File: src/rtl/input_debouncer_if.sv
// -----------------------------------------------------------------------------
// input_debouncer_if
//
// Purpose:
//   Groups the input_debouncer's per-channel signals into one bundle. The raw
//   switch/sensor levels go in, and the cleaned level plus the press/release
//   pulses come out.
//
// Signals (all N_CH wide, bit 0 Sensor, bit 1 Walk_Request, bit 2 Reprogram):
//   raw_in        asynchronous raw levels from the switches/sensors
//   level_out     debounced level per channel
//   press_pulse   one-cycle pulse on an accepted 0->1 transition
//   release_pulse one-cycle pulse on an accepted 1->0 transition
//
// Modports:
//   master  side that supplies raw_in and consumes the debounced results
//   slave   the debouncer itself (samples raw_in, drives the results)
// -----------------------------------------------------------------------------
interface input_debouncer_if #(
  parameter int N_CH = 3
);

  logic [N_CH-1:0] raw_in;
  logic [N_CH-1:0] level_out;
  logic [N_CH-1:0] press_pulse;
  logic [N_CH-1:0] release_pulse;

  modport master (
    output raw_in,
    input  level_out,
    input  press_pulse,
    input  release_pulse
  );

  modport slave (
    input  raw_in,
    output level_out,
    output press_pulse,
    output release_pulse
  );

endinterface

File: src/rtl/input_debouncer.sv
// -----------------------------------------------------------------------------
// input_debouncer
//
// Purpose:
//   This is a multi-channel debouncer and edge-pulse generator for the raw
//   push-button and sensor inputs of the traffic-light controller. Each
//   channel first passes through its own 2-FF synchroniser. A four-state
//   counter FSM then accepts a new level only after DEBOUNCE_CYCLES
//   consecutive equal synchronised samples. On acceptance the FSM updates
//   the clean level and emits a one-cycle press or release pulse.
//
// Ports:
//   clk         system clock; every flop is rising-edge triggered
//   Reset_Sync  synchronous active-high reset, highest priority
//   bus         input_debouncer_if.slave carrying raw_in, level_out,
//               press_pulse and release_pulse (N_CH bits each)
//
// Parameters:
//   N_CH             number of independent channels
//   CNT_W            debounce counter width; 2**CNT_W must exceed
//                    DEBOUNCE_CYCLES
//   DEBOUNCE_CYCLES  consecutive equal samples needed to accept a level
//                    (2 .. 2**CNT_W-1)
//   REPEAT_CYCLES    auto-repeat period; exists only when the
//                    INPUT_DEBOUNCER_REPEAT_EN build option is defined
//
// Build option:
//   INPUT_DEBOUNCER_REPEAT_EN
//     When defined, a channel held in its stable-high state re-emits a
//     press_pulse every REPEAT_CYCLES cycles. When undefined, there is exactly
//     one press_pulse per accepted press. The port list is the same in both
//     builds.
//
// Timing:
//   The raw edge reaches level_out exactly DEBOUNCE_CYCLES+2 cycles after the
//   edge. The synchroniser adds 2 cycles, and the FSM needs DEBOUNCE_CYCLES
//   equal samples.
// -----------------------------------------------------------------------------
module input_debouncer #(
  parameter int N_CH            = 3,
  parameter int CNT_W           = 16,
  parameter int DEBOUNCE_CYCLES = 50000
`ifdef INPUT_DEBOUNCER_REPEAT_EN
  ,
  parameter int REPEAT_CYCLES   = 500000
`endif
) (
  input  logic                clk,
  input  logic                Reset_Sync,
  input_debouncer_if.slave    bus
);

  // Per-channel FSM encoding. The low bit marks the "arming" states in which
  // the counter is measuring a candidate new level.
  localparam logic [1:0] STABLE_LO = 2'd0;
  localparam logic [1:0] ARM_HI    = 2'd1;
  localparam logic [1:0] STABLE_HI = 2'd2;
  localparam logic [1:0] ARM_LO    = 2'd3;

  // The counter value at which the DEBOUNCE_CYCLES-th equal sample is seen.
  localparam logic [CNT_W-1:0] CNT_ONE  = CNT_W'(1);
  localparam logic [CNT_W-1:0] CNT_LAST = CNT_W'(DEBOUNCE_CYCLES - 1);

`ifdef INPUT_DEBOUNCER_REPEAT_EN
  // The repeat counter is 4 bits wider than the debounce counter. This makes
  // the repeat period much longer than the debounce time.
  localparam int                REP_W    = CNT_W + 4;
  localparam logic [REP_W-1:0]  REP_ONE  = REP_W'(1);
  localparam logic [REP_W-1:0]  REP_LAST = REP_W'(REPEAT_CYCLES - 1);
`endif

  // Each channel drives one bit of these vectors, and the vectors then drive
  // the interface outputs.
  logic [N_CH-1:0] level_vec;
  logic [N_CH-1:0] press_vec;
  logic [N_CH-1:0] release_vec;

  for (genvar i = 0; i < N_CH; i++) begin : g_ch

    logic             s1;
    logic             s2;
    logic [1:0]       state;
    logic [1:0]       state_next;
    logic [CNT_W-1:0] cnt;
    logic [CNT_W-1:0] cnt_next;
    logic             level;
    logic             level_next;
    logic             press;
    logic             press_next;
    logic             press_all;
    logic             rel;
    logic             rel_next;

    // Two-flop synchroniser. raw_in is asynchronous, so nothing downstream
    // looks at it before s2.
    always_ff @(posedge clk) begin
      if (Reset_Sync) begin
        s1 <= 1'b0;
        s2 <= 1'b0;
      end else begin
        s1 <= bus.raw_in[i];
        s2 <= s1;
      end
    end

    // Next-state logic of the debounce FSM. In a stable state, a differing
    // sample counts as the first of a run (cnt <= 1). In an arming state, a
    // sample equal to the old level rejects the run as a glitch. The
    // DEBOUNCE_CYCLES-th consecutive differing sample accepts the new level
    // and raises the matching pulse. The counter is cleared on every exit
    // from an arming state, so it never exceeds CNT_LAST.
    always_comb begin
      state_next = state;
      cnt_next   = cnt;
      level_next = level;
      press_next = 1'b0;
      rel_next   = 1'b0;
      case (state)
        STABLE_LO: begin
          if (s2) begin
            state_next = ARM_HI;
            cnt_next   = CNT_ONE;
          end else begin
            cnt_next   = '0;
          end
        end
        ARM_HI: begin
          if (!s2) begin
            state_next = STABLE_LO;
            cnt_next   = '0;
          end else if (cnt == CNT_LAST) begin
            state_next = STABLE_HI;
            level_next = 1'b1;
            press_next = 1'b1;
            cnt_next   = '0;
          end else begin
            cnt_next   = cnt + CNT_ONE;
          end
        end
        STABLE_HI: begin
          if (!s2) begin
            state_next = ARM_LO;
            cnt_next   = CNT_ONE;
          end else begin
            cnt_next   = '0;
          end
        end
        ARM_LO: begin
          if (s2) begin
            state_next = STABLE_HI;
            cnt_next   = '0;
          end else if (cnt == CNT_LAST) begin
            state_next = STABLE_LO;
            level_next = 1'b0;
            rel_next   = 1'b1;
            cnt_next   = '0;
          end else begin
            cnt_next   = cnt + CNT_ONE;
          end
        end
        default: begin
          state_next = STABLE_LO;
          cnt_next   = '0;
          level_next = 1'b0;
        end
      endcase
    end

`ifdef INPUT_DEBOUNCER_REPEAT_EN
    logic [REP_W-1:0] rep;
    logic [REP_W-1:0] rep_next;
    logic             rep_fire;

    // Auto-repeat timer. It runs only while the channel stays in STABLE_HI.
    // A cycle that leaves STABLE_HI (s2 low) clears it instead of firing, so
    // a repeat pulse never lands on the cycle of a release.
    always_comb begin
      rep_next = '0;
      rep_fire = 1'b0;
      if (state == STABLE_HI && s2) begin
        if (rep == REP_LAST) begin
          rep_fire = 1'b1;
        end else begin
          rep_next = rep + REP_ONE;
        end
      end
    end

    // Register the repeat timer. Reset_Sync clears it.
    always_ff @(posedge clk) begin
      if (Reset_Sync) begin
        rep <= '0;
      end else begin
        rep <= rep_next;
      end
    end

    assign press_all = press_next | rep_fire;
`else
    assign press_all = press_next;
`endif

    // Register the FSM state, the counter, the clean level and the pulses.
    // The pulses are registered, so each lasts exactly one cycle.
    always_ff @(posedge clk) begin
      if (Reset_Sync) begin
        state <= STABLE_LO;
        cnt   <= '0;
        level <= 1'b0;
        press <= 1'b0;
        rel   <= 1'b0;
      end else begin
        state <= state_next;
        cnt   <= cnt_next;
        level <= level_next;
        press <= press_all;
        rel   <= rel_next;
      end
    end

    assign level_vec[i]   = level;
    assign press_vec[i]   = press;
    assign release_vec[i] = rel;

  end : g_ch

  assign bus.level_out     = level_vec;
  assign bus.press_pulse   = press_vec;
  assign bus.release_pulse = release_vec;

endmodule

File: src/flat_wrapper.sv
// flat-port wrapper written by rule: the top's interface ports become plain ports
module input_debouncer_flat 
#(
  parameter int N_CH            = 3,
  parameter int CNT_W           = 16,
  parameter int DEBOUNCE_CYCLES = 50000

)
  (clk, Reset_Sync, bus_raw_in, bus_level_out, bus_press_pulse, bus_release_pulse);
  input_debouncer_if #(.N_CH(N_CH)) bus_i ();
  input  logic clk;
  input  logic Reset_Sync;
  input wire logic [$bits(bus_i.raw_in)-1:0] bus_raw_in;
  output wire logic [$bits(bus_i.level_out)-1:0] bus_level_out;
  output wire logic [$bits(bus_i.press_pulse)-1:0] bus_press_pulse;
  output wire logic [$bits(bus_i.release_pulse)-1:0] bus_release_pulse;
  assign bus_i.raw_in = bus_raw_in;
  assign bus_level_out = bus_i.level_out;
  assign bus_press_pulse = bus_i.press_pulse;
  assign bus_release_pulse = bus_i.release_pulse;
  input_debouncer #(.N_CH(N_CH), .CNT_W(CNT_W), .DEBOUNCE_CYCLES(DEBOUNCE_CYCLES)) u_core (.clk(clk), .Reset_Sync(Reset_Sync), .bus(bus_i));
endmodule
File: config.mk
export PLATFORM = asap7
export DESIGN_NAME = input_debouncer_flat
export DESIGN_NICKNAME = d
export VERILOG_FILES = /design/src/rtl/input_debouncer_if.sv /design/src/rtl/input_debouncer.sv /design/src/flat_wrapper.sv
export SDC_FILE = /design/constraint.sdc
export NUM_CORES = 1
export LEC_CHECK = 0
export BUFFER_PORTS_ARGS = -buffer_cell BUFx4_ASAP7_75t_R
export CAP_MARGIN = 20
export CORE_UTILIZATION = 24
export CORNER = TC
export CTS_CLUSTER_DIAMETER = 8
export DETAILED_ROUTE_END_ITERATION = 6
export PLACE_DENSITY_LB_ADDON = 0.25
export SKIP_CTS_REPAIR_TIMING = 1
export SLEW_MARGIN = 20
export SYNTH_ARGS = -nofsm -noshare
export SYNTH_HDL_FRONTEND = slang
export SYNTH_SLANG_ARGS = --single-unit
File: constraint.sdc
# times in ps, capacitances in fF
create_clock -name clk -period 680 [get_ports clk]
set_input_delay 204 -clock clk [delete_from_list [all_inputs] [get_ports clk]]
set_output_delay 204 -clock clk [all_outputs]
set_load 3 [all_outputs]
# After elaboration in Yosys (flattened, before gate mapping)
# Cells that the tools add are included.
[op_classes] addsub=3 eq_ne=36 n_mux=57 n_bitwise=9 reduce_logical=18
[ops] op="16-bit case mux with 4 select lines" count=3
[ops] op="16-bit 2-to-1 mux" count=9
[ops] op="16-bit by 1-bit adder with 16-bit output (second input constant)" count=3
[ops] op="16-bit == test (second input constant)" count=3
[ops] op="2-bit 2-to-1 mux" count=18
[ops] op="2-bit by 1-bit != test with 1-bit output (second input constant)" count=12
[ops] op="2-bit case mux with 4 select lines" count=3
[ops] op="1-bit 2-to-1 mux" count=21
[ops] op="3-bit OR reduction" count=6
[ops] op="5-bit AND reduction" count=3
[ops] op="2-bit == test (second input constant)" count=6
[ops] op="2-bit != test (second input constant)" count=6
[ops] op="4-bit AND reduction" count=3
[ops] op="3-bit by 1-bit != test with 1-bit output (second input constant)" count=3
[ops] op="3-bit != test (second input constant)" count=3
[ops] op="1-bit NOT" count=9
[ops] op="2-bit by 1-bit == test with 1-bit output (second input constant)" count=3
[ops] op="2-bit zero test" count=3
[ops] op="1-bit case mux with 2 select lines" count=3
[ops] op="2-bit nonzero test" count=3
[word_totals] register_bits=69 in_bits=5 out_inout_bits=9 elab_cells=144

# Depth between registers and ports, before layout
# Gate-level depths: netlist of run 1.
[depth] depth_word=4 mapped_depth=7 mapped_depth_nobuf=4

# Least setup slack after synthesis of run 1
# No wires, ideal clock.
[synth_path] path_type="input -> register" startpoint="input Reset_Sync" endpoint="register u_core.g_ch[0].cnt[11]" setup_ps=20.2 t_arrival_ps=378.3 required_ps=659.8 path_slack_ps=281.5 cell_stages=6 cell_sequence="BUFx2 INVx1 AND2x2 OA211x2 BUFx6f AND3x2"
[synth_rtl] item="from (decl)" line="flat_wrapper.sv:12" text="input logic Reset_Sync;"
[synth_rtl] item="to (signal assigned)" line="input_debouncer.sv:214" text="cnt <= cnt_next;"
[synth_rtl] item="to (decl)" line="input_debouncer.sv:84" text="logic [CNT_W-1:0] cnt;"

==> results by group, run 1 <==
Placement
  • Cell Area, Placed: 48.2 um^2
  • IO buf count: 13
  • HPWL Detailed: 507 um
  • Gpl congestion: 0.524

Timing
  • Relative max-transition margin: approximately 65%
  • RSZ-0062 raised after global routing: false
  • Count of final max-slew check failures: 0
  • Fmax: 2580 MHz
  • Setup_tns: 0 ps
  • Final setup violation count: 0
  • Worst clock skew: 4.26 ps
  • Worst Tran Pin Value: 111 ps
  • Period minus WS final: slightly below 400 ps
  • Final worst path period share: around 57%
  • Hold Vio Cnt, Final: 0

Synthesis
  • Mapped Cells: 331
  • Post-synthesis simple-gate area fraction: 35.0%
  • Synth unique cells: 26
  • Avg Synthesized Cell Area: approximately 0.14 um^2
  • Synthesized net count: 336
  • Yosys warns: 1
  • Post-synthesis xor/xnor area fraction: under 10%
  • Main combinational cell family by area after synthesis: simple AND/OR/NAND/NOR gates
  • Post-synthesis compound-gate area fraction: 10.4%
  • Seq/Total Area, Yosys: 43.9%
  • Mapped Area: 45.8 um^2
  • Fraction of the mapped netlist area in adder cells: 0%
  • Post-synthesis register bit count: 69

Clocking
  • CTS Root Cell: BUFx4
  • Max Root-Sink Buffers: 2
  • TritonCTS clock tree: done
  • Clk Latency, worst-skew pair: 63 ps
  • Worst-path clk slew: 24 ps
  • CTS buffer count: 9
  • CTS sink cnt: 69
  • H-tree depth: 3

Worst setup path
  • Crit. End Element: register
  • Crit path kind: in -> reg
  • CP peak stage delay: between 60 and 70 ps
  • WP buf/inv: 2
  • Reg-to-Reg Start: u_core.g_ch[1].cnt[0]
  • Top cell by count, worst path: OA211x2
  • Worst r2r path cells: 4
  • WP depth: 5
  • Setup crit end: u_core.g_ch[0].cnt[14]
  • Worst-path cell chain: BUFx4 > INVx1 > AND2x2 > OA211x2 > OA211x2
  • CP delay by family, top: compound AO/OA/AOI/OAI gates
  • Worst-path maximum fanout: 19
  • Critical-path top delay cell: OA211x2
  • Req. time, crit path: around 740 ps
  • Reg-to-reg slack, setup: 350 ps
  • Critical Path Start Type: primary input
  • Worst Path Arrival: 443 ps
  • RR Endpoint: u_core.g_ch[1].cnt[12]
  • Critical Path Source: Reset_Sync

GRT
  • First-pass GRT wire length: 1.20 mm
  • Total gr overflow: 0
  • GR Util All Layers: roughly 3.7%
  • Largest net degree at the start of global routing: 20
  • Vias in the first global route: 2602

Route
  • Wire length per cell: roughly 1.6 um
  • Wire length on M2: between 300 and 400 um
  • Vias: around 2800
  • Initial drt markers: 53
  • Total Wirelength: roughly 720 um
  • DR WL M3: 328 um
  • Antenna Nets Post-Route: 0
  • M4 wire length: 40 um
  • Vias/cell: 6.34
  • TritonRoute pass-1 iters: 2
  • Residual DRC: 0

Floorplan
  • Core Region: 186 um^2
  • Die X: 15.8 um
  • Die Ht: about 16 um
  • Die Area: 250 um^2
  • IO Count: 14
  • Initial Util: 24.6%
  • Num rows: 50

Outcome
  • Status: finished clean

Power and ir drop
  • Pleak: 0.0438 uW
  • Tot Pwr: roughly 230 uW
  • Cell area power density: 4500 nW/um^2
  • Worst vdd ir: 1.26 mV

Cells and area
  • Layout fillers: 838
  • Layout cell share with drive strength beyond 1: 28.7%
  • Nets: 338
  • Multi-input logic area: 22.7 um^2
  • FF+latch area: 20.1 um^2
  • Final Cell Area: 50.3 um^2
  • Synth-to-Final Area Change: 9.90%
  • Diode count: 0

Min path
  • Hold Crit Class: reg -> reg

Flow run
  • Number of max-cap violations: 0
-- power breakdown --
part / internal, uW / total, uW / switching (uW)
combinational: 2.67 / 5.02 / 2.31
sequential: 120 / 121 / 0.935
clock: 55.3 / 100 / 44.6
-- per-layer routing --
metal  vias to the layer above  global-route usage (%)  part of all wire [%]
M4                          14                    1.43                   5.6
M2                        1515                    8.46                    45
M5                           0                    1.40                   3.2
M7                           -                       0                     0
M6                           0                       0                     0
M3                          87                    6.81                    46
M1                        1160                       -                     -
-- worst min-delay path by stage --
stage	startpoint	end	slack (ps)	cells past startpoint
after floorplan	u_core.g_ch[0].s1	u_core.g_ch[0].s2	49	1
after global placement	u_core.g_ch[2].s1	u_core.g_ch[2].s2	49	1
after detailed placement	u_core.g_ch[0].s1	u_core.g_ch[0].s2	49	1
after CTS	u_core.g_ch[0].s1	u_core.g_ch[0].s2	49	1
after global routing	u_core.g_ch[0].s1	u_core.g_ch[0].s2	50	1
final	u_core.g_ch[0].s1	u_core.g_ch[0].s2	49	1
-- synthesized netlist by cell type --
library cell	instances	area (um^2)
DFFHQNx1	69	20.1
NAND2x1	30	2.62
AND3x1	25	2.19
INVx1	25	1.09
OR3x1	24	2.10
OR4x1	22	2.25
AND2x2	17	1.49
BUFx2	16	1.17
OAI21x1	15	1.75
OA211x2	14	1.63
NOR3x1	9	1.44
XOR2x2	9	1.44
AND3x2	8	0.816
OR2x2	7	0.612
AND4x1	6	0.612
OR5x1	6	0.700
NOR2x1	5	0.437
OA21x2	5	0.510
AND5x1	4	0.467
OA31x2	4	0.875
BUFx3	3	0.262
AND2x4	2	0.292
BUFx6f	2	0.292
XNOR2x2	2	0.321
BUFx4f	1	0.117
XNOR2x1	1	0.175
-- cell usage in the layout, fill, tap and decap left out --
master     n
OA211x2   14
OR3x1     24
AND3x1    25
INVx3      2
XOR2x2     9
XNOR2x2    2
OR4x1     22
AND2x2    17
BUFx10     2
INVx5      1
OAI21x1   15
OR5x1      6
XNOR2x1    1
AND4x1     6
OA21x2     5
NAND2x1   30
BUFx4f     1
OA31x2     4
BUFx24     1
INVx1     25
NOR3x1     9
AND2x4     2
BUFx4     22
OR2x2      7
DFFHQNx1  69
AND5x1     4
NOR2x1     5
AND3x2     8
-- flip-flops by register name (all words and copies together) (netlist names) --
| name | count |
|---|---|
| u_core.g_ch.cnt | 48 |
| u_core.g_ch.rel | 3 |
| u_core.g_ch.level | 3 |
| u_core.g_ch.s1 | 3 |
| u_core.g_ch.press | 3 |
| u_core.g_ch.s2 | 3 |
| u_core.g_ch.state | 6 |
-- final cells by class --
cell class	instances	area share (%)
multi-input combinational	215	45.2
sequential	69	40.0
tap	100	5.80
clock buffer	13	3.74
timing repair buffer	13	2.64
inverter	25	2.17
clock inverter	3	0.493
-- worst register-to-register path: cells and delay by family, from the launching register on --
kind / cells / stage delay [ps]
AND/OR/NAND/NOR: 2 / 138
flip-flops: 1 / 77
AO/OA/AOI/OAI: 2 / 110
-- cell families after synthesis --
logic type | count (synthesis)
simple gates | 165
compound gates | 38
xor+xnor | 12
flops | 69
buf+inv | 47
-- per-stage QoR --
step / utilization (%) / cells / hold slack (ps) / worst slack (ps)
floorplan: - / 331 / 48.8 / 282
global placement: 25.9 / 422 / 48.8 / 232
detailed placement: 25.9 / 422 / 49.2 / 231
CTS: 27.1 / 438 / 49.0 / 295
global route: 27.1 / 438 / 50.1 / 288
finish: 27.1 / 438 / 48.7 / 293
Note: power is estimated with default switching activity, not from simulation.
==> inputs of run 2 (changes only) <==
Clock period 680 ps to 310 ps, I/O delays scaled along.
==> run 2 against run 1 <==
Largest power group unchanged. Total power increased by 100%. Wire length grew 1.5%. Critical path depth decreased by 1. Combinational power grew 150%.
==> results by group, run 2 (synthesis results as in run 1) <==
Timing
  • Worst hold slack: 47.1 ps (-1.55 ps)
  • Count of final max-slew check failures: 0 (unchanged)
  • Final worst path period share: 93.6%
  • Setup_tns: 0 ps (unchanged)
  • Worst Tran Pin Value: 70.5 ps (-40.9 ps)
  • Period minus WS final: 290 ps
  • Relative max-transition margin: 78.0% (+13 points)
  • Worst clock skew: 4.17 ps (-0.0917 ps)
  • Fmax: 3450 MHz
  • Hold Vio Cnt, Final: 0 (unchanged)
  • RSZ-0062 raised after global routing: false
  • Final setup violation count: 0 (unchanged)

GRT
  • Largest net degree at the start of global routing: 16 (-20%)
  • First-pass GRT wire length: 1.20 mm (-0.17%)
  • Total gr overflow: 0 (unchanged)
  • GR Util All Layers: 3.79% (+0.11 points)
  • Vias in the first global route: 2630 (+1.1%)

Clocking
  • Max Root-Sink Buffers: 2 (unchanged)
  • CTS Root Cell: BUFx4
  • H-tree depth: 3 (unchanged)
  • Worst-path clk slew: 24 ps (about the same)
  • TritonCTS clock tree: done
  • Clk Latency, worst-skew pair: 63 ps (about the same)
  • CTS buffer count: 9 (unchanged)
  • CTS sink cnt: 69 (unchanged)

Route
  • M4 wire length: 46 um (+15%)
  • Antenna Nets Post-Route: 0 (unchanged)
  • Wire length on M2: 308 um (-5.2%)
  • Wire length per cell: 1.61 um (-1.4%)
  • Vias/cell: 6.25 (-1.4%)
  • TritonRoute pass-1 iters: 3 (+1)
  • Vias: 2818 (+1.5%)
  • Initial drt markers: 67 (+26%)
  • Total Wirelength: 728 um (+1.5%)
  • Residual DRC: 0 (unchanged)
  • DR WL M3: 356 um (+8.5%)

Cells and area
  • Nets: 351 (+3.8%)
  • Biggest regs: u_core.g_ch.cnt x48, u_core.g_ch.state x6
  • Diode count: 0 (unchanged)
  • Most frequent cells in the layout: DFFHQNx1 (69), NAND2x1 (30), INVx1 (25), AND3x1 (25), OR3x1 (24)
  • Commonest non-fill, non-tap cell in the layout: DFFHQNx1
  • Max reg flops: 48 (unchanged)
  • Largest Register: u_core.g_ch.cnt
  • Layout cell share with drive strength beyond 1: 31.3% (+2.6 points)
  • Synth-to-Final Area Change: 11.4%

Worst setup path
  • CP peak stage delay: 70 ps (+9 ps)
  • Crit. End Element: register
  • Worst-path cell chain: OR4x1 > OR4x1 > OA211x2 > OA211x2
  • Worst-path maximum fanout: 15 (-4)
  • Crit path kind: reg -> reg
  • CP delay by family, top: compound AO/OA/AOI/OAI gates
  • Critical-path top delay cell: DFFHQNx1
  • Req. time, crit path: 372 ps (-363 ps)
  • Critical Path Start Type: register
  • WP buf/inv: 0 (-2)
  • Worst Path Arrival: 352 ps (-90 ps)

Flow run
  • Number of max-cap violations: 0 (unchanged)

Floorplan
  • Die X: 15.8 um (unchanged)
  • IO Count: 14 (unchanged)
  • Num rows: 50 (unchanged)
  • Die Area: 250 um^2 (unchanged)
  • Initial Util: 24.6% (unchanged)
  • Core Region: 186 um^2 (unchanged)
  • Die Ht: 15.8 um (unchanged)

Power and ir drop
  • Pleak: 0.0454 uW (+3.7%)
  • Cell area power density: 9000 nW/um^2 (+100%)
  • Worst vdd ir: 1.99 mV (+58%)

Placement
  • HPWL Detailed: 527 um (+3.9%)
  • Gpl congestion: 0.544 (+3.9%)
  • IO buf count: 13 (unchanged)

Min path
  • Hold Crit Class: reg -> reg

Outcome
  • Status: finished clean
## run 2: cell count changes in the layout (fill, tap and decap cells not counted)
| cell | before | now |
|---|---|---|
| BUFx3 | 0 | 13 |
| BUFx10 | 2 | 1 |
| BUFx4f | 1 | 2 |
| BUFx24 | 1 | 0 |
| BUFx2 | 0 | 2 |
| INVx3 | 2 | 1 |
## run 2: cell type report
type	instances	area, um^2
timing repair buffer	26	2.46
tap	100	2.92
clock inverter	2	0.175
inverter	25	1.09
sequential	69	20.1
clock buffer	14	1.50
multi-input combinational	215	22.7
fill	821	135
## run 2: power breakdown
group / internal [uW] / total [uW] / switching, uW / leakage [uW]
logic: 6.69 / 12.5 / 5.80 / 0.0282
clock network: 86.7 / 181 / 94.1 / 0.00200
registers: 264 / 266 / 1.67 / 0.0151
total: 357 / 459 / 102 / 0.0454
## run 2: worst register-to-register path, delay by kind of cell, from the launching register on
family	cells	stage delay [ps]
AO/OA/AOI/OAI	2	115
AND/OR/NAND/NOR	2	104
flip-flops	1	70
## run 2: path summary, 6_finish.rpt
check                        startpoint                endpoint  slack, ps  cells after the start
hold reg to reg       u_core.g_ch[2].s1       u_core.g_ch[2].s2         47                      1
setup / recovery  u_core.g_ch[0].cnt[0]  u_core.g_ch[0].cnt[14]         20                      4
setup reg to reg  u_core.g_ch[0].cnt[0]  u_core.g_ch[0].cnt[14]         20                      4
hold / removal        u_core.g_ch[2].s1       u_core.g_ch[2].s2         47                      1
## run 2: metal layers
metal | GRT usage, % | share of wire [%] | up-vias
M6 | 0 | 0 | 0
M4 | 1.83 | 6.3 | 18
M3 | 7.34 | 49 | 75
M1 | - | - | 1186
M2 | 8.07 | 42 | 1539
M5 | 1.34 | 2.5 | 0
M7 | 0 | 0 | -
## run 2: through the flow
step	cells	setup slack [ps]	utilization, %	area [um^2]	power [uW]
6_report	451	19.8	27.4	51.0	459
5_1_grt	451	14.1	27.4	51.0	472
4_1_cts	451	21.3	27.4	51.0	462
3_5_place_dp	435	23.6	26.5	49.3	289
3_3_place_gp	435	24.2	26.5	49.3	289
2_1_floorplan	331	22.5	-	45.8	286
